The PDK used here is ASAP7 with modified .lib files: the timing, capacitance and power values were changed, while the .lef, .gds and wire RC files are unchanged. All results below are for the modified .lib, and differ from what the original PDK gives.

$ cat src/rtl/uart_rx_sample_timer_if.sv
// Signal bundle between the UART RX control FSM and its bit/sample timer.
// The control side drives frame setup and the serial line; the timer returns counters and strobes.
interface uart_rx_sample_timer_if #(
    parameter int DATA_W  = 8,
    parameter int PRESC_W = 6
);
    localparam int BCW = $clog2(DATA_W + 4);

    logic               EN;
    logic [PRESC_W-1:0] PRESCALE;
    logic               PAR_EN;
    logic               STOP2;
    logic               RX_IN;
    logic [PRESC_W-1:0] EDG_CNT;
    logic [BCW-1:0]     BIT_CNT;
    logic               SMPL_STB;
    logic               SMPL_BIT;
    logic               BIT_END;
    logic               FRAME_DONE;
    logic               PRESC_ERR;

    modport master (
        output EN, PRESCALE, PAR_EN, STOP2, RX_IN,
        input  EDG_CNT, BIT_CNT, SMPL_STB, SMPL_BIT, BIT_END, FRAME_DONE, PRESC_ERR
    );

    modport slave (
        input  EN, PRESCALE, PAR_EN, STOP2, RX_IN,
        output EDG_CNT, BIT_CNT, SMPL_STB, SMPL_BIT, BIT_END, FRAME_DONE, PRESC_ERR
    );
endinterface

$ cat src/rtl/uart_rx_sample_timer.sv
// Oversampling edge/bit counter and mid-bit sampler for a UART receiver.
// Define UART_RX_SMPL_MAJ3_EN to take a 2-of-3 majority around mid-bit instead of a single sample.
module uart_rx_sample_timer #(
    parameter int DATA_W  = 8,
    parameter int PRESC_W = 6
) (
    input  logic                   CLK,
    input  logic                   RST,
    uart_rx_sample_timer_if.slave  bus
);
    localparam int BCW = $clog2(DATA_W + 4);
    localparam logic [PRESC_W-1:0] P_MIN = PRESC_W'(4);

    logic [PRESC_W-1:0] r_p;
    logic               r_pe;
    logic               r_s2;
    logic               r_presc_err;
    logic [PRESC_W-1:0] r_edg;
    logic [BCW-1:0]     r_bit;
    logic               r_bit_end;
    logic               r_frame_done;
    logic               r_smpl_stb;
    logic               r_smpl_bit;

    logic               w_run;
    logic [BCW-1:0]     w_frame_len;
    logic [PRESC_W-1:0] w_mid;
    logic               w_edg_last;
    logic               w_bit_last;
    logic               w_smpl_now;
    logic               w_smpl_val;

    assign w_run       = bus.EN & ~r_presc_err;
    assign w_frame_len = BCW'(DATA_W + 2) + BCW'(r_pe) + BCW'(r_s2);
    assign w_mid       = r_p >> 1;
    assign w_edg_last  = (r_edg == (r_p - PRESC_W'(1)));
    assign w_bit_last  = (r_bit == (w_frame_len - BCW'(1)));

`ifdef UART_RX_SMPL_MAJ3_EN
    logic r_cap_lo;
    logic r_cap_mid;

    function automatic logic maj3(input logic a, input logic b, input logic c);
        return (a & b) | (a & c) | (b & c);
    endfunction

    // Early and centre captures are pure data; the late one is RX_IN itself on the strobe edge.
    always_ff @(posedge CLK) begin
        if (r_edg == (w_mid - PRESC_W'(1)))
            r_cap_lo <= bus.RX_IN;
        if (r_edg == w_mid)
            r_cap_mid <= bus.RX_IN;
    end

    assign w_smpl_now = (r_edg == (w_mid + PRESC_W'(1)));
    assign w_smpl_val = maj3(r_cap_lo, r_cap_mid, bus.RX_IN);
`else
    assign w_smpl_now = (r_edg == w_mid);
    assign w_smpl_val = bus.RX_IN;
`endif

    // Frame setup is frozen for the whole enabled period so a frame never changes shape mid-flight.
    always_ff @(posedge CLK) begin
        if (RST || !bus.EN) begin
            r_p         <= bus.PRESCALE;
            r_pe        <= bus.PAR_EN;
            r_s2        <= bus.STOP2;
            r_presc_err <= (bus.PRESCALE < P_MIN);
        end
    end

    always_ff @(posedge CLK) begin
        if (RST) begin
            r_edg        <= '0;
            r_bit        <= '0;
            r_bit_end    <= 1'b0;
            r_frame_done <= 1'b0;
            r_smpl_stb   <= 1'b0;
            r_smpl_bit   <= 1'b0;
        end else if (!w_run) begin
            r_edg        <= '0;
            r_bit        <= '0;
            r_bit_end    <= 1'b0;
            r_frame_done <= 1'b0;
            r_smpl_stb   <= 1'b0;
        end else begin
            r_bit_end    <= w_edg_last;
            r_frame_done <= w_edg_last & w_bit_last;
            r_smpl_stb   <= w_smpl_now;
            if (w_smpl_now)
                r_smpl_bit <= w_smpl_val;
            if (w_edg_last) begin
                r_edg <= '0;
                r_bit <= w_bit_last ? '0 : r_bit + BCW'(1);
            end else begin
                r_edg <= r_edg + PRESC_W'(1);
            end
        end
    end

    assign bus.EDG_CNT    = r_edg;
    assign bus.BIT_CNT    = r_bit;
    assign bus.SMPL_STB   = r_smpl_stb;
    assign bus.SMPL_BIT   = r_smpl_bit;
    assign bus.BIT_END    = r_bit_end;
    assign bus.FRAME_DONE = r_frame_done;
    assign bus.PRESC_ERR  = r_presc_err;
endmodule

$ cat src/flat_wrapper.sv
// flat-port wrapper written by rule: the top's interface ports become plain ports
module uart_rx_sample_timer_flat 
#(
    parameter int DATA_W  = 8,
    parameter int PRESC_W = 6
)
  (CLK, RST, bus_EN, bus_PRESCALE, bus_PAR_EN, bus_STOP2, bus_RX_IN, bus_EDG_CNT, bus_BIT_CNT, bus_SMPL_STB, bus_SMPL_BIT, bus_BIT_END, bus_FRAME_DONE, bus_PRESC_ERR);
  uart_rx_sample_timer_if #(.DATA_W(DATA_W), .PRESC_W(PRESC_W)) bus_i ();
  input  logic CLK;
  input  logic RST;
  input wire logic [$bits(bus_i.EN)-1:0] bus_EN;
  input wire logic [$bits(bus_i.PRESCALE)-1:0] bus_PRESCALE;
  input wire logic [$bits(bus_i.PAR_EN)-1:0] bus_PAR_EN;
  input wire logic [$bits(bus_i.STOP2)-1:0] bus_STOP2;
  input wire logic [$bits(bus_i.RX_IN)-1:0] bus_RX_IN;
  output wire logic [$bits(bus_i.EDG_CNT)-1:0] bus_EDG_CNT;
  output wire logic [$bits(bus_i.BIT_CNT)-1:0] bus_BIT_CNT;
  output wire logic [$bits(bus_i.SMPL_STB)-1:0] bus_SMPL_STB;
  output wire logic [$bits(bus_i.SMPL_BIT)-1:0] bus_SMPL_BIT;
  output wire logic [$bits(bus_i.BIT_END)-1:0] bus_BIT_END;
  output wire logic [$bits(bus_i.FRAME_DONE)-1:0] bus_FRAME_DONE;
  output wire logic [$bits(bus_i.PRESC_ERR)-1:0] bus_PRESC_ERR;
  assign bus_i.EN = bus_EN;
  assign bus_i.PRESCALE = bus_PRESCALE;
  assign bus_i.PAR_EN = bus_PAR_EN;
  assign bus_i.STOP2 = bus_STOP2;
  assign bus_i.RX_IN = bus_RX_IN;
  assign bus_EDG_CNT = bus_i.EDG_CNT;
  assign bus_BIT_CNT = bus_i.BIT_CNT;
  assign bus_SMPL_STB = bus_i.SMPL_STB;
  assign bus_SMPL_BIT = bus_i.SMPL_BIT;
  assign bus_BIT_END = bus_i.BIT_END;
  assign bus_FRAME_DONE = bus_i.FRAME_DONE;
  assign bus_PRESC_ERR = bus_i.PRESC_ERR;
  uart_rx_sample_timer #(.DATA_W(DATA_W), .PRESC_W(PRESC_W)) u_core (.CLK(CLK), .RST(RST), .bus(bus_i));
endmodule
$ cat config.mk
export PLATFORM = asap7
export DESIGN_NAME = uart_rx_sample_timer_flat
export DESIGN_NICKNAME = d
export VERILOG_FILES = /design/src/rtl/uart_rx_sample_timer_if.sv /design/src/rtl/uart_rx_sample_timer.sv /design/src/flat_wrapper.sv
export SDC_FILE = /design/constraint.sdc
export NUM_CORES = 1
export LEC_CHECK = 0
export BUFFER_PORTS_ARGS = -buffer_cell BUFx4_ASAP7_75t_R
export CORE_MARGIN = 1.2
export CORE_UTILIZATION = 49
export CORNER = TC
export DETAILED_ROUTE_END_ITERATION = 12
export PLACE_DENSITY = 0.73
export SYNTH_ARGS = -nofsm -noshare
export SYNTH_HDL_FRONTEND = slang
export SYNTH_SLANG_ARGS = --single-unit
export TC_NLDM_LIB_FILES = /design/modified/asap7sc7p5t_AO_RVT_TT_nldm_211120.lib /design/modified/asap7sc7p5t_INVBUF_RVT_TT_nldm_220122.lib /design/modified/asap7sc7p5t_OA_RVT_TT_nldm_211120.lib /design/modified/asap7sc7p5t_SIMPLE_RVT_TT_nldm_211120.lib /design/modified/asap7sc7p5t_SEQ_RVT_TT_nldm_220123.lib
$ cat constraint.sdc
# times in ps, capacitances in fF
create_clock -name CLK -period 700 [get_ports CLK]
set_input_delay 35 -clock CLK [delete_from_list [all_inputs] [get_ports CLK]]
set_output_delay 35 -clock CLK [all_outputs]
set_load 0.5 [all_outputs]
$ cat asap7_excerpts/config.mk
# From asap7/config.mk (excerpt)
# A value set with ?= is a default, which the design's own settings replace.
export DONT_USE_CELLS          = *x1p*_ASAP7* *xp*_ASAP7*
export DONT_USE_CELLS          += SDF* ICG*
export MIN_ROUTING_LAYER       ?= M2
export MIN_CLK_ROUTING_LAYER   ?= M4
export MAX_ROUTING_LAYER       ?= M7
$ cat asap7_excerpts/tech.lef
# From asap7/lef/asap7_tech_1x_201209.lef (excerpt)
LAYER M1
  TYPE ROUTING ;
  DIRECTION VERTICAL ;
  PITCH 0.036 ;
  WIDTH 0.018 ;
END M1
LAYER M2
  TYPE ROUTING ;
  DIRECTION HORIZONTAL ;
  WIDTH 0.018 ;
  PITCH 0.045 0.036 ;
END M2
LAYER M3
  TYPE ROUTING ;
  DIRECTION VERTICAL ;
  PITCH 0.036 ;
  WIDTH 0.018 ;
END M3
LAYER M4
  TYPE ROUTING ;
  DIRECTION HORIZONTAL ;
  PITCH 0.048 ;
  WIDTH 0.024 ;
END M4
LAYER M5
  TYPE ROUTING ;
  DIRECTION VERTICAL ;
  PITCH 0.048 ;
  WIDTH 0.024 ;
END M5
LAYER M6
  TYPE ROUTING ;
  DIRECTION HORIZONTAL ;
  PITCH 0.064 ;
  WIDTH 0.032 ;
END M6
LAYER M7
  TYPE ROUTING ;
  DIRECTION VERTICAL ;
  PITCH 0.064 ;
  WIDTH 0.032 ;
  TYPE ROUTING ;
  DIRECTION VERTICAL ;
END M7
# From asap7/lef/asap7sc7p5t_28_R_1x_220121a.lef (excerpt)
SITE asap7sc7p5t
  CLASS CORE ;
  SIZE 0.054 BY 0.270 ;
END asap7sc7p5t
$ cat asap7_excerpts/setRC.tcl
# From asap7/setRC.tcl (excerpt)
# Resistance in kohm and capacitance in fF, per um of wire. Final timing uses extracted values instead.
set_layer_rc -layer M2 -resistance 4.62311E-02 -capacitance 1.84542E-01
set_layer_rc -layer M3 -resistance 3.63251E-02 -capacitance 1.53955E-01
set_layer_rc -layer M4 -resistance 2.03083E-02 -capacitance 1.89434E-01
set_layer_rc -layer M5 -resistance 1.93005E-02 -capacitance 1.71593E-01
set_layer_rc -layer M6 -resistance 1.18619E-02 -capacitance 1.76146E-01
set_layer_rc -layer M7 -resistance 1.25311E-02 -capacitance 1.47030E-01
set_wire_rc -signal -resistance 3.23151E-02 -capacitance 1.73323E-01
set_wire_rc -clock -resistance 5.13971E-02 -capacitance 1.44549E-01
$ cat asap7_excerpts/modified/cells.lib
/* modified .lib (not the original values) */
/* Excerpt of the modified library that the flow read. Cells: for some kinds of gate, the type with
   the most instances after synthesis of the first run. It also covers part of the worst setup path
   after synthesis of the first run. Some of that path's arcs have their delay table, with only the
   index points near the path's slews and loads. Where several tables fit an arc's edges, the
   slowest sets its delay; tables that set no delay on this path are left out. Further tables are
   examples, with their first few index points only. All files have the units and conditions of the
   first. Other cells, attributes and tables are omitted. */
/* /design/modified/asap7sc7p5t_AO_RVT_TT_nldm_211120.lib (modified) */
library (asap7sc7p5t_AO_RVT_TT_nldm_211120) {
  delay_model : table_lookup;
  capacitive_load_unit (1,ff);
  leakage_power_unit : "1pW";
  time_unit : "1ps";
  voltage_unit : "1V";
  nom_voltage : 0.7;
  lu_table_template (delay_template_7x7_x1) {
    variable_1 : input_net_transition;
    variable_2 : total_output_net_capacitance;
  }
  cell (AO21x1_ASAP7_75t_R) {
    area : 0.08748;
    leakage_power () {
      value : 50.9599;
    }
    pin (Y) {
      direction : output;
      function : "(A1 * A2) + (B)";
    }
    pin (A1) {
      direction : input;
      capacitance : 0.67835;
    }
    pin (A2) {
      direction : input;
      capacitance : 0.695424;
    }
    pin (B) {
      direction : input;
      capacitance : 0.696299;
    }
  }
  cell (AO32x1_ASAP7_75t_R) {
    area : 0.11664;
    pin (Y) {
      direction : output;
      function : "(A1 * A2 * A3) + (B1 * B2)";
      timing () {
        related_pin : "A2";
        timing_sense : positive_unate;
        timing_type : combinational;
        when : "(A1 * A3 * B1 * !B2)";
        cell_fall (delay_template_7x7_x1) {
          index_1 ("10, 20, 40");
          index_2 ("0.72, 1.44, 2.88");
          values ( \
            "31.8989, 35.6131, 41.8364", \
            "34.7132, 38.4426, 44.6537", \
            "40.2258, 43.9644, 50.1979" \
          );
        }
      }
    }
    pin (A1) {
      direction : input;
      capacitance : 0.612927;
    }
    pin (A2) {
      direction : input;
      capacitance : 0.508584;
    }
    pin (A3) {
      direction : input;
      capacitance : 0.567699;
    }
    pin (B1) {
      direction : input;
      capacitance : 0.540522;
    }
    pin (B2) {
      direction : input;
      capacitance : 0.489382;
    }
  }
}
/* /design/modified/asap7sc7p5t_INVBUF_RVT_TT_nldm_220122.lib (modified) */
library (asap7sc7p5t_INVBUF_RVT_TT_nldm_211120) {
  lu_table_template (delay_template_7x7_x1) {
    variable_1 : input_net_transition;
    variable_2 : total_output_net_capacitance;
  }
  cell (BUFx6f_ASAP7_75t_R) {
    area : 0.1458;
    leakage_power () {
      value : 167.802;
    }
    pin (Y) {
      direction : output;
      function : "A";
      timing () {
        related_pin : "A";
        timing_sense : positive_unate;
        timing_type : combinational;
        cell_rise (delay_template_7x7_x1) {
          index_1 ("20, 40, 80");
          index_2 ("5.76, 11.52, 23.04");
          values ( \
            "21.9109, 26.1094, 33.9695", \
            "26.9188, 31.1634, 39.0628", \
            "33.7631, 38.0815, 45.9911" \
          );
        }
      }
    }
    pin (A) {
      direction : input;
      capacitance : 1.65996;
    }
  }
  cell (INVx1_ASAP7_75t_R) {
    area : 0.04374;
    leakage_power () {
      value : 32.23;
    }
    pin (Y) {
      direction : output;
      function : "!A";
      timing () {
        related_pin : "A";
        timing_sense : negative_unate;
        timing_type : combinational;
        cell_rise (delay_template_7x7_x1) {
          index_1 ("5, 10");
          index_2 ("0.72, 1.44");
          values ( \
            "6.56179, 9.34919", \
            "8.26439, 11.0351" \
          );
        }
      }
    }
    pin (A) {
      direction : input;
      capacitance : 0.731515;
    }
  }
}
/* /design/modified/asap7sc7p5t_OA_RVT_TT_nldm_211120.lib (modified) */
library (asap7sc7p5t_OA_RVT_TT_nldm_211120) {
  lu_table_template (delay_template_7x7_x1) {
    variable_1 : input_net_transition;
    variable_2 : total_output_net_capacitance;
  }
  cell (OA211x2_ASAP7_75t_R) {
    area : 0.11664;
    leakage_power () {
      value : 99.821;
    }
    pin (Y) {
      direction : output;
      function : "(A1 * B * C) + (A2 * B * C)";
      timing () {
        related_pin : "A1";
        timing_sense : positive_unate;
        timing_type : combinational;
        cell_rise (delay_template_7x7_x1) {
          index_1 ("5, 10");
          index_2 ("1.44, 2.88");
          values ( \
            "23.9653, 27.7792", \
            "25.2488, 29.0676" \
          );
        }
      }
    }
    pin (A1) {
      direction : input;
      capacitance : 0.668686;
    }
    pin (A2) {
      direction : input;
      capacitance : 0.708164;
    }
    pin (B) {
      direction : input;
      capacitance : 0.539522;
    }
    pin (C) {
      direction : input;
      capacitance : 0.554102;
    }
  }
}
/* /design/modified/asap7sc7p5t_SIMPLE_RVT_TT_nldm_211120.lib (modified) */
library (asap7sc7p5t_SIMPLE_RVT_TT_nldm_211120) {
  lu_table_template (delay_template_7x7_x1) {
    variable_1 : input_net_transition;
    variable_2 : total_output_net_capacitance;
  }
  power_lut_template (power_template_7x7_x1) {
    variable_1 : input_transition_time;
    variable_2 : total_output_net_capacitance;
  }
  cell (AND3x1_ASAP7_75t_R) {
    area : 0.08748;
    leakage_power () {
      value : 51.3876;
    }
    pin (Y) {
      direction : output;
      function : "(A * B * C)";
      timing () {
        related_pin : "A";
        timing_sense : positive_unate;
        timing_type : combinational;
        cell_rise (delay_template_7x7_x1) {
          index_1 ("5, 10");
          index_2 ("0.72, 1.44, 2.88");
          values ( \
            "28.2551, 33.1344, 41.4789", \
            "29.9267, 34.867, 43.1157" \
          );
        }
      }
      internal_power () {
        related_pin : "C";
        rise_power (power_template_7x7_x1) {
          index_1 ("5, 10");
          index_2 ("0.72, 1.44");
          values ( \
            "0.0980728, 0.102351", \
            "0.0948478, 0.0989298" \
          );
        }
      }
    }
    pin (A) {
      direction : input;
      capacitance : 0.719501;
    }
    pin (B) {
      direction : input;
      capacitance : 0.674678;
    }
    pin (C) {
      direction : input;
      capacitance : 0.673794;
    }
  }
  cell (NAND2x1_ASAP7_75t_R) {
    area : 0.08748;
    leakage_power () {
      value : 73.9008;
    }
    pin (Y) {
      direction : output;
      function : "(!A) + (!B)";
      timing () {
        related_pin : "A";
        timing_sense : negative_unate;
        timing_type : combinational;
        cell_rise (delay_template_7x7_x1) {
          index_1 ("5, 10, 20");
          index_2 ("0.72, 1.44");
          values ( \
            "15.1506, 19.4783", \
            "17.655, 22.1248", \
            "22.996, 27.3816" \
          );
        }
      }
    }
    pin (A) {
      direction : input;
      capacitance : 0.940674;
    }
    pin (B) {
      direction : input;
      capacitance : 0.940814;
    }
  }
  cell (NOR2x1_ASAP7_75t_R) {
    area : 0.08748;
    leakage_power () {
      value : 55.8027;
    }
    pin (Y) {
      direction : output;
      function : "(!A * !B)";
      timing () {
        related_pin : "A";
        timing_sense : negative_unate;
        timing_type : combinational;
        cell_rise (delay_template_7x7_x1) {
          index_1 ("5, 10");
          index_2 ("0.72, 1.44, 2.88");
          values ( \
            "8.35653, 10.8827, 15.8593", \
            "9.71036, 12.2565, 17.2589" \
          );
        }
      }
    }
    pin (A) {
      direction : input;
      capacitance : 1.31178;
    }
    pin (B) {
      direction : input;
      capacitance : 1.33251;
    }
  }
  cell (OR2x2_ASAP7_75t_R) {
    area : 0.08748;
    leakage_power () {
      value : 123.153;
    }
    pin (Y) {
      direction : output;
      function : "(A) + (B)";
    }
    pin (A) {
      direction : input;
      capacitance : 0.557389;
    }
    pin (B) {
      direction : input;
      capacitance : 0.57284;
    }
  }
  cell (OR4x1_ASAP7_75t_R) {
    area : 0.10206;
    pin (Y) {
      direction : output;
      function : "(A) + (B) + (C) + (D)";
      timing () {
        related_pin : "D";
        timing_sense : positive_unate;
        timing_type : combinational;
        cell_fall (delay_template_7x7_x1) {
          index_1 ("10, 20, 40");
          index_2 ("0.72, 1.44, 2.88");
          values ( \
            "41.4531, 45.9171, 53.1748", \
            "43.5039, 47.9909, 55.2478", \
            "47.2573, 51.7312, 58.9514" \
          );
        }
      }
    }
    pin (A) {
      direction : input;
      capacitance : 0.655793;
    }
    pin (B) {
      direction : input;
      capacitance : 0.60704;
    }
    pin (C) {
      direction : input;
      capacitance : 0.602555;
    }
    pin (D) {
      direction : input;
      capacitance : 0.623955;
    }
  }
  cell (XNOR2x2_ASAP7_75t_R) {
    area : 0.16038;
    leakage_power () {
      value : 163.211;
    }
    pin (Y) {
      direction : output;
      function : "(A * B) + (!A * !B)";
      timing () {
        related_pin : "A";
        timing_sense : negative_unate;
        timing_type : combinational;
        when : "!B";
        cell_fall (delay_template_7x7_x1) {
          index_1 ("5, 10, 20");
          index_2 ("1.44, 2.88, 5.76");
          values ( \
            "29.3694, 32.5292, 37.6822", \
            "30.8268, 33.9858, 39.1381", \
            "33.5291, 36.6748, 41.832" \
          );
        }
      }
      internal_power () {
        related_pin : "B";
        when : "!A";
        rise_power (power_template_7x7_x1) {
          index_1 ("5, 10");
          index_2 ("1.44, 2.88");
          values ( \
            "0.656186, 0.666689", \
            "0.650881, 0.660948" \
          );
        }
      }
    }
    pin (A) {
      direction : input;
      capacitance : 1.23527;
    }
    pin (B) {
      direction : input;
      capacitance : 1.19424;
    }
  }
}
/* /design/modified/asap7sc7p5t_SEQ_RVT_TT_nldm_220123.lib (modified) */
library (asap7sc7p5t_SEQ_RVT_TT_nldm_220123) {
  lu_table_template (delay_template_7x7) {
    variable_1 : input_net_transition;
    variable_2 : total_output_net_capacitance;
  }
  power_lut_template (passive_power_template_7x1) {
    variable_1 : input_transition_time;
  }
  cell (DFFHQNx1_ASAP7_75t_R) {
    area : 0.2916;
    leakage_power () {
      value : 149.329;
    }
    pin (QN) {
      direction : output;
      function : "IQN";
      timing () {
        related_pin : "CLK";
        timing_sense : non_unate;
        timing_type : rising_edge;
        cell_rise (delay_template_7x7) {
          index_1 ("5, 10, 20");
          index_2 ("0.72, 1.44, 2.88");
          values ( \
            "38.915, 42.9596, 49.5468", \
            "40.3474, 44.3965, 50.9851", \
            "43.0518, 47.102, 53.6899" \
          );
        }
      }
    }
    pin (CLK) {
      direction : input;
      capacitance : 0.450999;
      internal_power () {
        when : "(!D * !QN)";
        fall_power (passive_power_template_7x1) {
          index_1 ("5, 10, 20");
          values ( \
            "0.424639, 0.4221, 0.417734" \
          );
        }
      }
    }
    pin (D) {
      direction : input;
      capacitance : 0.530881;
    }
    ff (IQN,IQNN) {
      clocked_on : "CLK";
      next_state : "!D";
    }
  }
}
The following results are with the modified .lib, not the original.
Word-level counts from Yosys, hierarchy flattened
Cells that the tools add are included.
{"block": "totals", "regBits": 23, "in_bits": 12, "output_inout_bits": 15, "elab_cells": 30}
{"block": "classes", "n_addsub": 6, "magnitude_cmp": 1, "eq_ne": 3, "mux": 1, "bitwise": 4, "reduce_logical": 5}
{"cell": "6-bit by 1-bit adder with 6-bit output, second input constant", "count": 1}
{"cell": "6-bit by 5-bit equality test with 1-bit output", "count": 1}
{"cell": "6-bit equality test", "count": 1}
{"cell": "6-bit by 3-bit < comparator with 1-bit output, second input constant", "count": 1}
{"cell": "6-bit by 1-bit subtractor with 6-bit output, second input constant", "count": 1}
{"cell": "4-bit by 1-bit adder with 4-bit output", "count": 1}
{"cell": "4-bit by 1-bit adder with 4-bit output, first input constant", "count": 1}
{"cell": "4-bit by 1-bit adder with 4-bit output, second input constant", "count": 1}
{"cell": "4-bit equality test", "count": 1}
{"cell": "4-bit two-way mux", "count": 1}
{"cell": "4-bit by 1-bit subtractor with 4-bit output, second input constant", "count": 1}
{"cell": "3-bit OR reduction", "count": 1}
{"cell": "1-bit bitwise AND", "count": 2}
{"cell": "1-bit NOT", "count": 2}
{"cell": "2-bit AND reduction", "count": 1}
{"cell": "2-bit OR reduction", "count": 1}
{"cell": "1-bit zero test", "count": 1}
{"cell": "1-bit logical OR", "count": 1}

Longest topological paths before layout
Gate-level depths: netlist of the first run.
{"block": "logic_depth", "ltp_word": 5, "depth_mapped": 7}

Worst setup path before layout of the first run
Ideal clock, no wire load.
{"block": "synth_path", "path_kind": "register to register", "start": "register u_core.r_p[2]", "end": "register u_core.r_bit[0] (netlist: u_core.bus.BIT_CNT[0])", "arrival_time_ps": 268.5, "path_slack_ps": 414.8, "path_stages_with_launch": 8, "n_path_buf": 2, "period_less_slack_ps": 285.2, "path_cell_list": "DFFHQNx1 BUFx6f XNOR2x2 OR5x1 AO32x1 BUFx6f OR4x1 AOI211x1"}
{"block": "synth_via", "elab_chain_cells": 2}
{"item": "start: declaration", "line": "uart_rx_sample_timer.sv:14", "rtl": "logic [PRESC_W-1:0] r_p;"}
{"item": "start signal: assignment", "line": "uart_rx_sample_timer.sv:65", "rtl": "r_p <= bus.PRESCALE;"}
{"item": "6-bit by 1-bit subtractor with 6-bit output", "line": "uart_rx_sample_timer.sv:36", "rtl": "assign w_edg_last = (r_edg == (r_p - PRESC_W'(1)));"}
{"item": "6-bit equality test", "line": "uart_rx_sample_timer.sv:36"}
{"item": "end signal: assignment", "line": "uart_rx_sample_timer.sv:94", "rtl": "r_bit <= w_bit_last ? '0 : r_bit + BCW'(1);"}
{"item": "end: declaration", "line": "uart_rx_sample_timer.sv:19", "rtl": "logic [BCW-1:0] r_bit;"}
Every way passes these cells.
A chain may end at the register's enable or synchronous reset.

Final worst setup path of the first run
Same ends and word-level chain as after synthesis.

Cells and area after synthesis of the first run, for the excerpt's cell types
{"lib_cell": "DFFHQNx1", "count": 23, "total_area_um2": 6.707}
{"lib_cell": "INVx1", "count": 18, "total_area_um2": 0.787}
{"lib_cell": "AND3x1", "count": 10, "total_area_um2": 0.875}
{"lib_cell": "AO21x1", "count": 10, "total_area_um2": 0.875}
{"lib_cell": "XNOR2x2", "count": 9, "total_area_um2": 1.443}
{"lib_cell": "NAND2x1", "count": 7, "total_area_um2": 0.612}
{"lib_cell": "NOR2x1", "count": 7, "total_area_um2": 0.612}
{"lib_cell": "OR2x2", "count": 5, "total_area_um2": 0.437}
{"lib_cell": "AO32x1", "count": 4, "total_area_um2": 0.467}
{"lib_cell": "OR4x1", "count": 4, "total_area_um2": 0.408}
{"lib_cell": "BUFx6f", "count": 3, "total_area_um2": 0.437}
{"lib_cell": "OA211x2", "count": 3, "total_area_um2": 0.350}
{"lib_cell": "other types (15)", "count": 34, "total_area_um2": 4.257}
{"lib_cell": "all cells", "count": 137, "total_area_um2": 18.269}

Worst setup path after synthesis of the first run, arc by arc
Ideal clock, no wire load.
{"block": "synth_launch", "path_kind": "register to register", "launch_clk_at_ps": 0.0}
{"lib_cell": "DFFHQNx1", "pins": "CLK to QN", "edges": "rise to rise", "in_slew_ps": 0.0, "output_load_fF": 1.66, "cell_delay_ps": 42.5, "out_arrival_ps": 42.5}
{"lib_cell": "BUFx6f", "pins": "A to Y", "edges": "rise to rise", "in_slew_ps": 22.1, "output_load_fF": 6.70, "cell_delay_ps": 23.1, "out_arrival_ps": 65.7}
{"lib_cell": "XNOR2x2", "pins": "A to Y", "edges": "rise to fall", "in_slew_ps": 14.2, "output_load_fF": 0.56, "cell_delay_ps": 30.0, "out_arrival_ps": 95.7}
{"lib_cell": "OR5x1", "pins": "E to Y", "edges": "fall to fall", "in_slew_ps": 8.1, "output_load_fF": 0.50, "cell_delay_ps": 49.2, "out_arrival_ps": 144.9}
{"lib_cell": "AO32x1", "pins": "A2 to Y", "edges": "fall to fall", "in_slew_ps": 16.2, "output_load_fF": 1.66, "cell_delay_ps": 38.3, "out_arrival_ps": 183.2}
{"lib_cell": "BUFx6f", "pins": "A to Y", "edges": "fall to fall", "in_slew_ps": 19.6, "output_load_fF": 8.15, "cell_delay_ps": 24.7, "out_arrival_ps": 207.9}
{"lib_cell": "OR4x1", "pins": "D to Y", "edges": "fall to fall", "in_slew_ps": 13.9, "output_load_fF": 1.00, "cell_delay_ps": 44.0, "out_arrival_ps": 251.9}
{"lib_cell": "AOI211x1", "pins": "A1 to Y", "edges": "fall to rise", "in_slew_ps": 18.0, "output_load_fF": 0.53, "cell_delay_ps": 16.6, "out_arrival_ps": 268.5}
{"block": "synth_capture", "arrival_time_ps": 268.5, "required_ps": 683.3, "path_slack_ps": 414.8}

The following results are with the modified .lib, not the original.
==> results of run 1 <==
routing by layer:
layer / vias to the layer above / share of wire, % / GRT usage [%]
M1: 530 / - / -
M2: 633 / 41 / 11.4
M3: 55 / 47 / 10.9
M4: 17 / 7.5 / 2.07
M5: 0 / 4.2 / 2.41
M6: 0 / 0 / 0
M7: - / 0 / 0
flip-flops by register name (all words and copies together) (netlist names):
signal,count
u_core.r_pe,1
u_core.bus.BIT_CNT,4
u_core.bus.BIT_END,1
u_core.bus.FRAME_DONE,1
u_core.r_s2,1
u_core.r_p,6
u_core.bus.SMPL_STB,1
u_core.bus.EDG_CNT,6
u_core.bus.PRESC_ERR,1
u_core.bus.SMPL_BIT,1
power groups by stage:
stage | Combinational, mW | Clock (mW) | Sequential (mW)
final | 0.0152 | 0.0169 | 0.0326
after global routing | 0.0158 | 0.0181 | 0.0328
after CTS | 0.0152 | 0.0173 | 0.0326
after detailed placement | 0.0152 | 0 | 0.0338
after global placement | 0.0151 | 0 | 0.0338
after floorplan | 0.0136 | 0 | 0.0333
cells in the final DEF, fill, tap and decap left out, types with 3 or more instances in the layout:
cell	netlist	layout
AND3x1_ASAP7_75t_R	10	10
AND4x1_ASAP7_75t_R	7	7
AO21x1_ASAP7_75t_R	10	10
AO32x1_ASAP7_75t_R	4	4
BUFx2_ASAP7_75t_R	2	3
BUFx4_ASAP7_75t_R	0	26
DFFHQNx1_ASAP7_75t_R	23	23
INVx1_ASAP7_75t_R	18	19
NAND2x1_ASAP7_75t_R	7	7
NOR2x1_ASAP7_75t_R	7	7
OA211x2_ASAP7_75t_R	3	3
OR2x2_ASAP7_75t_R	5	5
OR3x1_ASAP7_75t_R	5	5
OR4x1_ASAP7_75t_R	4	4
XNOR2x2_ASAP7_75t_R	9	9
XOR2x2_ASAP7_75t_R	5	5
critical path, delay by kind of cell (launching register included):
family | cells | cell delay [ps]
compound gates | 2 | 83
flops | 1 | 74
xor+xnor | 1 | 39
simple gates | 2 | 106
through the flow:
stage | cell area (um^2) | utilization (%) | std cells | hold slack, ps | setup slack (ps)
floorplan | 18.3 | - | 137 | 46.3 | 415
global placement | 21.6 | 60.2 | 202 | 63.9 | 393
detailed placement | 21.6 | 60.2 | 202 | 63.4 | 388
CTS | 21.9 | 60.9 | 206 | 11.8 | 383
global route | 21.9 | 60.9 | 206 | 10.1 | 373
finish | 21.9 | 60.9 | 206 | 13.0 | 382
worst paths after layout:
| kind | from | endpoint | depth (start not counted) |
|---|---|---|---|
| worst min-delay path | bus_STOP2 | u_core.r_s2 | 2 |
| worst max-delay path | u_core.r_p[2] | u_core.bus.BIT_CNT[0] | 5 |
| worst min register to register | u_core.bus.PRESC_ERR | u_core.bus.BIT_CNT[0] | 2 |
| worst max register to register | u_core.r_p[2] | u_core.bus.BIT_CNT[0] | 5 |
synthesized netlist by cell type (all sizes together):
cell / n
DFFHQN: 23
OR3: 5
AO21: 10
NOR2: 7
AND3: 10
OAI21: 1
NAND3: 1
AO32: 4
OR2: 5
NOR3: 2
NAND2: 7
XNOR2: 9
AO211: 2
AOI21: 1
AOI211: 1
XOR2: 5
OA21: 1
OA33: 1
INV: 18
BUF: 5
AND4: 7
AND5: 2
OA211: 3
AND2: 1
OR5: 2
OR4: 4
layout make-up:
cell class                 instances  area (um^2)
clock inverter                     1       0.0437
sequential                        23         6.71
multi-input combinational         91         10.2
inverter                          18        0.787
fill                             204         14.0
tap                               44         1.28
timing repair buffer              26         2.65
clock buffer                       3        0.219
kinds of logic (layout without fill, tap and decap cells):
logic type             after synthesis  count (layout)  synth area share [%]
AO/OA/AOI/OAI                       24              24                  15.4
XOR/XNOR                            14              14                  12.3
buffers and inverters               23              48                  7.50
flip-flops                          23              23                  36.7
AND/OR/NAND/NOR                     53              53                  28.1
==> flow_metrics.tcl, run 1 <==
set metrics [dict create \
    status "finished clean" \
    cts_hold_repair.buffers 0 \
    pwr-share-seq_pct 50.4 \
    synth_top_cell_area_share_pct 36.7 \
    mappedNetlistArea_um2 18.3 \
    timing.max_slew.rel_slack_pct 23.5 \
    tns_ps 0 \
    drt_iter0_markers 41 \
    global_route.usage.total_pct 5.48 \
    power.share.switching_pct 31.8 \
    worst-path-max-fanout 8 \
    timing.max_cap.violations 0 \
    row_count 22 \
    cts_repair_resize_count 0 \
    crit_arrival_ps 353 \
    hpwlAfterDp_um 246 \
    crit_path_cell_trace "XNOR2x2 -> OR5x1 -> AO32x1 -> OR4x1 -> AOI211x1" \
    vias 1235 \
    grt_overflow_total 0 \
    synth_seq_cells 23 \
    antenna_cells 0 \
    final.period_utilization_pct 45.4 \
    m3_length_um 145 \
    wl_m4_um 23 \
    worstSetupPathType "flop to flop" \
    p_int_mw 0.0441 \
    syn_area_per_cell_um2 0.133 \
    design.portCount 27 \
    worstSetupStartpointType "flop" \
    cellPowerDensity_nw_per_um2 2960 \
    hold_fails_final_rpt 0 \
    yosys.cell_types.count 27 \
    port-buffer-count 26 \
    ff2ff_setup_slack_ps 382 \
    worst_setup_hold_path_clk_slew_ps 38 \
    timing.fmax_ghz 3.15 \
    ctsRootBufferMaster "BUFx2_ASAP7_75t_R" \
    timing.final.crit_period_ps 318 \
    synth_largest_area_cell "DFFHQNx1_ASAP7_75t_R" \
    floorplan.die_area_um2 72.3 \
    floorplan.core_area_um2 35.9 \
    dr.pass1.iters 4 \
    drt.antenna.violating_nets 0 \
    hold_class "input pin to flop" \
    finalMaxSlewViolations 0 \
    power_switching_mw 0.0206 \
    setup_viol_count_final 0 \
    layout_cell_share_with_drive_strength_beyond_1_pct 34.6 \
    layout.nets 175 \
    cts.sinks 23 \
    power_leakage_nw 11.0 \
    m2_length_um 126 \
    via_count_of_the_first_global_routing_pass 1198 \
    clockPowerShare_pct 26.1 \
    start_util_pct 50.9 \
    yosysSeqAreaShare_pct 36.7 \
    clkLatencyLatePin_ps 49 \
    maximum_number_of_pins_on_one_net_before_global_route_repair 17 \
    clock-skew-final_ps 3.80 \
    flow.area_growth_from_synthesis_pct 19.8 \
    dieHeight_um 8.51 \
    cts-buffers-inserted 3 \
    cts_htree_levels 1 \
    rsz0062_at_grt "no" \
    gp_congestion 0.489 \
    cts-root-to-sink-buffers 2 \
    route.detailed.wl_per_inst_um 1.50 \
    yosysWarningCount 1 \
    max_slew.worst_pin.slew_ps 245 \
    routed_via_density 6.00 \
    net_count_after_synthesis 149 \
    grt_first_pass_wirelength_um 494 \
    post-layout-total-power_mw 0.0647 \
    critical_path.endpoint_type "flop" \
    post-cts-setup-buffers 0 \
    floorplan.die.width_um 8.51 \
    cts_tree "done" \
    drcViolationCount 0 \
    yosys-top-cells-area "DFFHQNx1_ASAP7_75t_R (37%), XNOR2x2_ASAP7_75t_R (7.9%), AND3x1_ASAP7_75t_R (4.8%)" \
    comb_power_share_pct 23.5 \
    vdd_drop_max_mv 0.867 \
    finalWirelength_um 308 \
    cp_slowest_stage_delay_ps 74 \
    slowest_stage "DFFHQNx1_ASAP7_75t_R" \
    post_synth_inst_count 137 \
    timing.critical_path.required_ps 735 \
]
Power figures use the tool's default switching activity.
==> run 2, diff against run 1 <==
--- a/config.mk
+++ b/config.mk
@@ -10,7 +10,7 @@
 export CORE_UTILIZATION = 49
 export CORNER = TC
 export DETAILED_ROUTE_END_ITERATION = 12
-export PLACE_DENSITY = 0.73
+export PLACE_DENSITY = 0.76
 export SYNTH_ARGS = -nofsm -noshare
 export SYNTH_HDL_FRONTEND = slang
 export SYNTH_SLANG_ARGS = --single-unit
==> constraint.sdc (replaced) <==
# times in ps, capacitances in fF
create_clock -name CLK -period 265 [get_ports CLK]
set_input_delay 13.25 -clock CLK [delete_from_list [all_inputs] [get_ports CLK]]
set_output_delay 13.25 -clock CLK [all_outputs]
set_load 0.5 [all_outputs]
The following results are with the modified .lib, not the original.
==> run 2 against run 1 <==
Effect of this change:
- the flow now finishes with violations (setup timing)
- clock skew rose by 2.2 ps
- die area is the same
- flip-flop and latch count unchanged
- sequential power grew to 2.6 times the previous value
- maximum frequency increased by 12%
- clock power grew to 2.7 times the previous value
- register-to-register slack worse by 400 ps
- critical path depth increased by 1
- first-iteration DRC count down 32%
- count of clock-buffer cells in the layout did not move
- combinational power grew to 3.6 times the previous value
==> flow_metrics.tcl, run 2 (same netlist as run 1, synthesis figures left out) <==
set metrics [dict create \
    status "finished, violations left" \
    timing.max_cap.violations 0 \
    drt.antenna.violating_nets 0 \
    r2r-end "u_core.bus.BIT_CNT[3]" \
    worst_setup_hold_path_clk_slew_ps 42 \
    dr.pass1.iters 4 \
    path_common_cell "AO32x1_ASAP7_75t_R" \
    floorplan.die.width_um 8.51 \
    via_count_of_the_first_global_routing_pass 1357 \
    design.portCount 27 \
    tns_ps -132 \
    grt_first_pass_wirelength_um 574 \
    hold_fails_final_rpt 0 \
    timing.critical_path.max_delay_family "compound AO/OA/AOI/OAI gates" \
    hold-path-endpoint "u_core.r_p[1]" \
    clkLatencyLatePin_ps 51 \
    cellPowerDensity_nw_per_um2 7540 \
    vias 1449 \
    maximum_number_of_pins_on_one_net_before_global_route_repair 17 \
    dieHeight_um 8.51 \
    timing.final.crit_period_ps 283 \
    max_slew.worst_pin.slew_ps 59.5 \
    drcViolationCount 0 \
    p_int_mw 0.127 \
    timing.critical_path.required_ps 314 \
    worst-path-max-fanout 7 \
    cts-buffers-inserted 3 \
    cp_slowest_stage_delay_ps 70 \
    hold_class "input pin to flop" \
    setup_viol_count_final 12 \
    layout.nets 207 \
    cts_tree "done" \
    rsz0062_at_grt "yes" \
    vdd_drop_max_mv 3.19 \
    clockPowerShare_pct 24.8 \
    row_count 22 \
    port-buffer-count 26 \
    timing.max_slew.rel_slack_pct 81.4 \
    worst-r2r-cell-count 6 \
    whs_path_depth 3 \
    post-route-cell-area_um2 24.6 \
    flow.area_growth_from_synthesis_pct 34.9 \
    final.period_utilization_pct 107 \
    power_switching_mw 0.0592 \
    post-route-worst-setup-slack_ps -17.9 \
    floorplan.die_area_um2 72.3 \
    final_common_cell "BUFx4_ASAP7_75t_R" \
    timing.fmax_ghz 3.54 \
    hold_path_startpoint "bus_PRESCALE[1]" \
    final-instance-count-excl-fill 238 \
    gp_congestion 0.494 \
    routed_via_density 6.09 \
    crit_path_cell_trace "XOR2x2 -> OR4x1 -> AO32x1 -> BUFx6f -> OR3x1 -> AO32x1" \
    layout_cell_share_with_drive_strength_beyond_1_pct 46.4 \
    drt_iter0_markers 28 \
    ff2ff_setup_slack_ps -18 \
    comb_power_share_pct 29.8 \
    finalWirelength_um 352 \
    clock-skew-final_ps 5.98 \
    buffering_stage_count_on_the_worst_path_with_inverters_included 1 \
    finalMaxSlewViolations 0 \
    worstSetupPathType "flop to flop" \
    worstSetupStartpointType "flop" \
    hpwlAfterDp_um 279 \
    number_of_inserted_filler_cells_in_the_final_layout 194 \
    route.detailed.wl_per_inst_um 1.48 \
    critical_path.endpoint_type "flop" \
    dp_cells 224 \
    floorplan.core_area_um2 35.9 \
    grt_overflow_total 0 \
    layout.cells.most_common_list "BUFx4_ASAP7_75t_R (26), BUFx3_ASAP7_75t_R (22), DFFHQNx1_ASAP7_75t_R (21), INVx1_ASAP7_75t_R (19), BUFx2_ASAP7_75t_R (12)" \
    place_area_um2 23.6 \
    antenna_cells 0 \
    crit_arrival_ps 332 \
    slowest_stage "DFFHQNx2_ASAP7_75t_R" \
    violations "setup timing" \
    power_leakage_nw 12.8 \
    global_route.usage.total_pct 6.26 \
    ctsRootBufferMaster "BUFx2_ASAP7_75t_R" \
    cts_htree_levels 1 \
    cts-root-to-sink-buffers 2 \
    power.share.switching_pct 31.9 \
    start_util_pct 50.9 \
    regToRegStartpoint "u_core.r_p[1]" \
    pwr-share-seq_pct 45.4 \
    cts.sinks 23 \
]
[run 2: worst max-delay path by stage]
stage	startpoint	endpoint	cells after the start
CTS	u_core.r_p[2]	u_core.bus.BIT_CNT[3]	6
global placement	u_core.r_p[2]	u_core.bus.EDG_CNT[2]	5
detailed placement	u_core.r_p[2]	u_core.bus.EDG_CNT[4]	5
floorplan	u_core.r_p[2]	u_core.bus.BIT_CNT[0]	7
global route	u_core.r_p[2]	u_core.bus.BIT_CNT[3]	6
finish	u_core.r_p[1]	u_core.bus.BIT_CNT[3]	6
[run 2: layout make-up]
| type | count | area, um^2 | area share, % |
|---|---|---|---|
| Multi-Input combinational cell | 91 | 10.2 | 41.4 |
| Sequential cell | 23 | 6.74 | 27.3 |
| Timing Repair Buffer | 58 | 5.38 | 21.8 |
| Tap cell | 44 | 1.28 | 5.21 |
| Inverter | 18 | 0.787 | 3.20 |
| Clock buffer | 3 | 0.219 | 0.888 |
| Clock inverter | 1 | 0.0437 | 0.178 |
[run 2: through the flow]
step / util, % / power, mW / hold WS, ps / worst slack, ps
6_report: 68.6 / 0.186 / 7.25 / -17.9
2_1_floorplan: - / 0.124 / 20.6 / -11.2
3_3_place_gp: 65.7 / 0.139 / 45.3 / -15.1
3_5_place_dp: 65.7 / 0.140 / 45.3 / -21.3
4_1_cts: 68.6 / 0.185 / 7.01 / -17.4
5_1_grt: 68.6 / 0.191 / 7.21 / -24.5
[run 2: power groups by stage]
| stage | combinational (mW) | clock, mW | sequential [mW] |
|---|---|---|---|
| 5_1_grt | 0.0574 | 0.0484 | 0.0847 |
| 2_1_floorplan | 0.0359 | 0 | 0.0879 |
| 3_3_place_gp | 0.0517 | 0 | 0.0876 |
| 3_5_place_dp | 0.0521 | 0 | 0.0876 |
| 4_1_cts | 0.0553 | 0.0453 | 0.0844 |
| 6_report | 0.0553 | 0.0460 | 0.0844 |
[run 2: repair_timing]
item / 4_1_cts / 5_1_grt
resized for setup: 1 / 0
setup endpoints to repair: 12 / 12
hold buffers: 9 / 0
pin swaps: 5 / 1
setup buffers: 1 / 0
endpoints found under the hold margin: 10 / 0
[run 2: worst reg2reg max path: stages (launching register included)]
cell,delay (ps)
DFFHQNx2_ASAP7_75t_R,70
XOR2x2_ASAP7_75t_R,30
OR4x1_ASAP7_75t_R,41
AO32x1_ASAP7_75t_R,48
BUFx6f_ASAP7_75t_R,29
OR3x1_ASAP7_75t_R,33
AO32x1_ASAP7_75t_R,31
[run 2: routing by layer]
metal / global-route usage (%) / vias to the layer above / routed length (um)
M1: - / 594 / -
M2: 12.8 / 774 / 130
M3: 12.9 / 69 / 172
M4: 2.72 / 12 / 37
M5: 1.98 / 0 / 12
M6: 0 / 0 / 0
M7: 0 / - / 0
==> run 3, diff against run 2 <==
==> constraint.sdc (replaced) <==
# times in ps, capacitances in fF
create_clock -name CLK -period 265 [get_ports CLK]
set_input_delay 79.5 -clock CLK [delete_from_list [all_inputs] [get_ports CLK]]
set_output_delay 79.5 -clock CLK [all_outputs]
set_load 0.5 [all_outputs]
The following results are with the modified .lib, not the original.
==> run 3 against run 2 <==
Effect of this change:
- the flow still finishes with violations (setup timing)
- register-to-register slack barely moved
- combinational power fell by 3%
- largest cell class unchanged
- wire length shrank 1.7%
- total power decreased by 1.6%
- flip-flop and latch count did not move
- count of clock-buffer cells in the layout did not move
- sequential power about the same
- die area did not move
- clock power fell by 3%
- sequential share of layout area increased by 0.38 points
==> flow_metrics.tcl, run 3 (same netlist as run 1, synthesis figures left out) <==
set metrics [dict create \
    status "finished, violations left" \
    violations "setup timing" \
    m3_length_um 168 \
    timing.final.crit_period_ps 284 \
    antenna_cells 0 \
    maximum_number_of_pins_on_one_net_before_global_route_repair 15 \
    layout.nets 201 \
    place_ws_ps -22.6 \
    cts-buffers-inserted 3 \
    cts_htree_levels 1 \
    floorplan.die_area_um2 72.3 \
    cts_hold_repair.buffers 0 \
    gp_congestion 0.494 \
    tns_ps -163 \
    hpwlAfterDp_um 282 \
    power_leakage_nw 12.8 \
    hold_class "input pin to flop" \
    timing.max_slew.rel_slack_pct 82.0 \
    worst_setup_hold_path_clk_slew_ps 37 \
    routed_via_density 5.99 \
    hold_path_startpoint "bus_PRESCALE[1]" \
    worstSetupPathType "flop to flop" \
    drt_iter0_markers 21 \
    worst-r2r-cell-count 5 \
    timing.fmax_ghz 3.53 \
    cts-root-to-sink-buffers 2 \
    hold-path-endpoint "u_core.r_p[1]" \
    dr.pass1.iters 2 \
    cts.sinks 23 \
    hold_fails_final_rpt 0 \
    regToRegStartpoint "u_core.r_p[2]" \
    worst-path-max-fanout 8 \
    vias 1390 \
    start_util_pct 50.9 \
    finalMaxSlewViolations 0 \
    setup_viol_count_final 12 \
    clock-skew-final_ps 3.72 \
    path_common_cell "AND4x1_ASAP7_75t_R" \
    post-route-worst-setup-slack_ps -18.6 \
    layout_cell_share_with_drive_strength_beyond_1_pct 44.7 \
    slowest_stage "DFFHQNx2_ASAP7_75t_R" \
    route.detailed.wl_per_inst_um 1.49 \
    clkLatencyLatePin_ps 49 \
    floorplan.die.width_um 8.51 \
    ff2ff_setup_slack_ps -19 \
    row_count 22 \
    vdd_drop_max_mv 2.36 \
    flow.area_growth_from_synthesis_pct 33.0 \
    crit_arrival_ps 320 \
    grt_first_pass_wirelength_um 559 \
    m2_length_um 133 \
    drt.antenna.violating_nets 0 \
    cp_slowest_stage_delay_ps 67 \
    cts_tree "done" \
    finalWirelength_um 346 \
    rsz0062_at_grt "yes" \
    crit_path_cell_trace "AND4x1 -> OR4x1 -> OA211x2 -> OR2x2 -> AND4x1" \
    floorplan.core_area_um2 35.9 \
    top_layer_used "M5" \
    timing.max_cap.violations 0 \
    final.period_utilization_pct 107 \
    layout.cells.most_common_list "BUFx4_ASAP7_75t_R (26), BUFx3_ASAP7_75t_R (24), DFFHQNx1_ASAP7_75t_R (21), INVx1_ASAP7_75t_R (19)" \
    global_route.usage.total_pct 6.14 \
    dieHeight_um 8.51 \
    timing.critical_path.required_ps 302 \
    via_count_of_the_first_global_routing_pass 1323 \
    whs_path_depth 2 \
    critical_path.endpoint_type "flop" \
    drcViolationCount 0 \
    wl_m4_um 32 \
    worstSetupStartpointType "flop" \
    cellPowerDensity_nw_per_um2 7520 \
    grt_overflow_total 0 \
    final_common_cell "BUFx4_ASAP7_75t_R" \
    ctsRootBufferMaster "BUFx2_ASAP7_75t_R" \
    design.portCount 27 \
    max_slew.worst_pin.slew_ps 57.5 \
    port-buffer-count 26 \
    r2r-end "u_core.bus.EDG_CNT[2]" \
]
## run 3: cell types whose count changed in the layout (fill, tap and decap cells not counted)
cell / change
BUFx2_ASAP7_75t_R: -9
BUFx3_ASAP7_75t_R: +2
BUFx6f_ASAP7_75t_R: +1
## run 3: metal layers
metal	global-route usage, %	vias up
M2	12.4	738
M4	2.72	10
M5	2.10	0
M6	0	0
M1	-	582
M7	0	-
M3	12.6	60
## run 3: stage by stage
step | std cells | cell area [um^2] | hold slack, ps | total power [mW] | utilization, %
floorplan | 137 | 18.3 | 59.6 | 0.124 | -
global placement | 225 | 23.8 | 65.7 | 0.140 | 66.2
global route | 232 | 24.3 | 56.5 | 0.188 | 67.7
finish | 232 | 24.3 | 57.9 | 0.183 | 67.7
detailed placement | 225 | 23.8 | 66.5 | 0.141 | 66.2
CTS | 231 | 24.2 | 57.1 | 0.183 | 67.4
## run 3: area by class of cell
type / count / area (um^2)
Fill cell: 188 / 11.6
Sequential cell: 23 / 6.74
Multi-Input combinational cell: 91 / 10.2
Clock buffer: 3 / 0.219
Timing Repair Buffer: 52 / 5.04
Clock inverter: 1 / 0.0437
Tap cell: 44 / 1.28
Inverter: 18 / 0.787
## run 3: timing repair
action                                  CTS  global route
pin swaps                                 4             1
gates cloned                              0             0
resized for setup                         1             0
endpoints found under the setup margin   13            12
setup buffers                             2             1
hold endpoints to repair                  0             0
## run 3: worst max-delay path, delay by kind of cell, from the launching register on
| kind | cells | cell delay (ps) |
|---|---|---|
| flops | 1 | 67 |
| simple gates | 4 | 164 |
| compound gates | 1 | 40 |
## run 3: report_power, final
group / switching [mW] / internal [mW] / total, mW
sequential: 0.00598 / 0.0785 / 0.0845
clock: 0.0305 / 0.0139 / 0.0444
combinational: 0.0208 / 0.0330 / 0.0538
total: 0.0573 / 0.125 / 0.183
## run 3: how the worst max path moves through the flow
stage	slack, ps	startpoint	to
2_1_floorplan	-11	u_core.r_p[2]	u_core.bus.BIT_CNT[0]
6_report	-19	u_core.r_p[2]	u_core.bus.EDG_CNT[2]
3_3_place_gp	-16	u_core.r_p[2]	u_core.bus.BIT_CNT[3]
4_1_cts	-16	u_core.r_p[2]	u_core.bus.EDG_CNT[2]
5_1_grt	-26	u_core.r_p[2]	u_core.bus.EDG_CNT[2]
3_5_place_dp	-23	u_core.r_p[2]	u_core.bus.EDG_CNT[3]
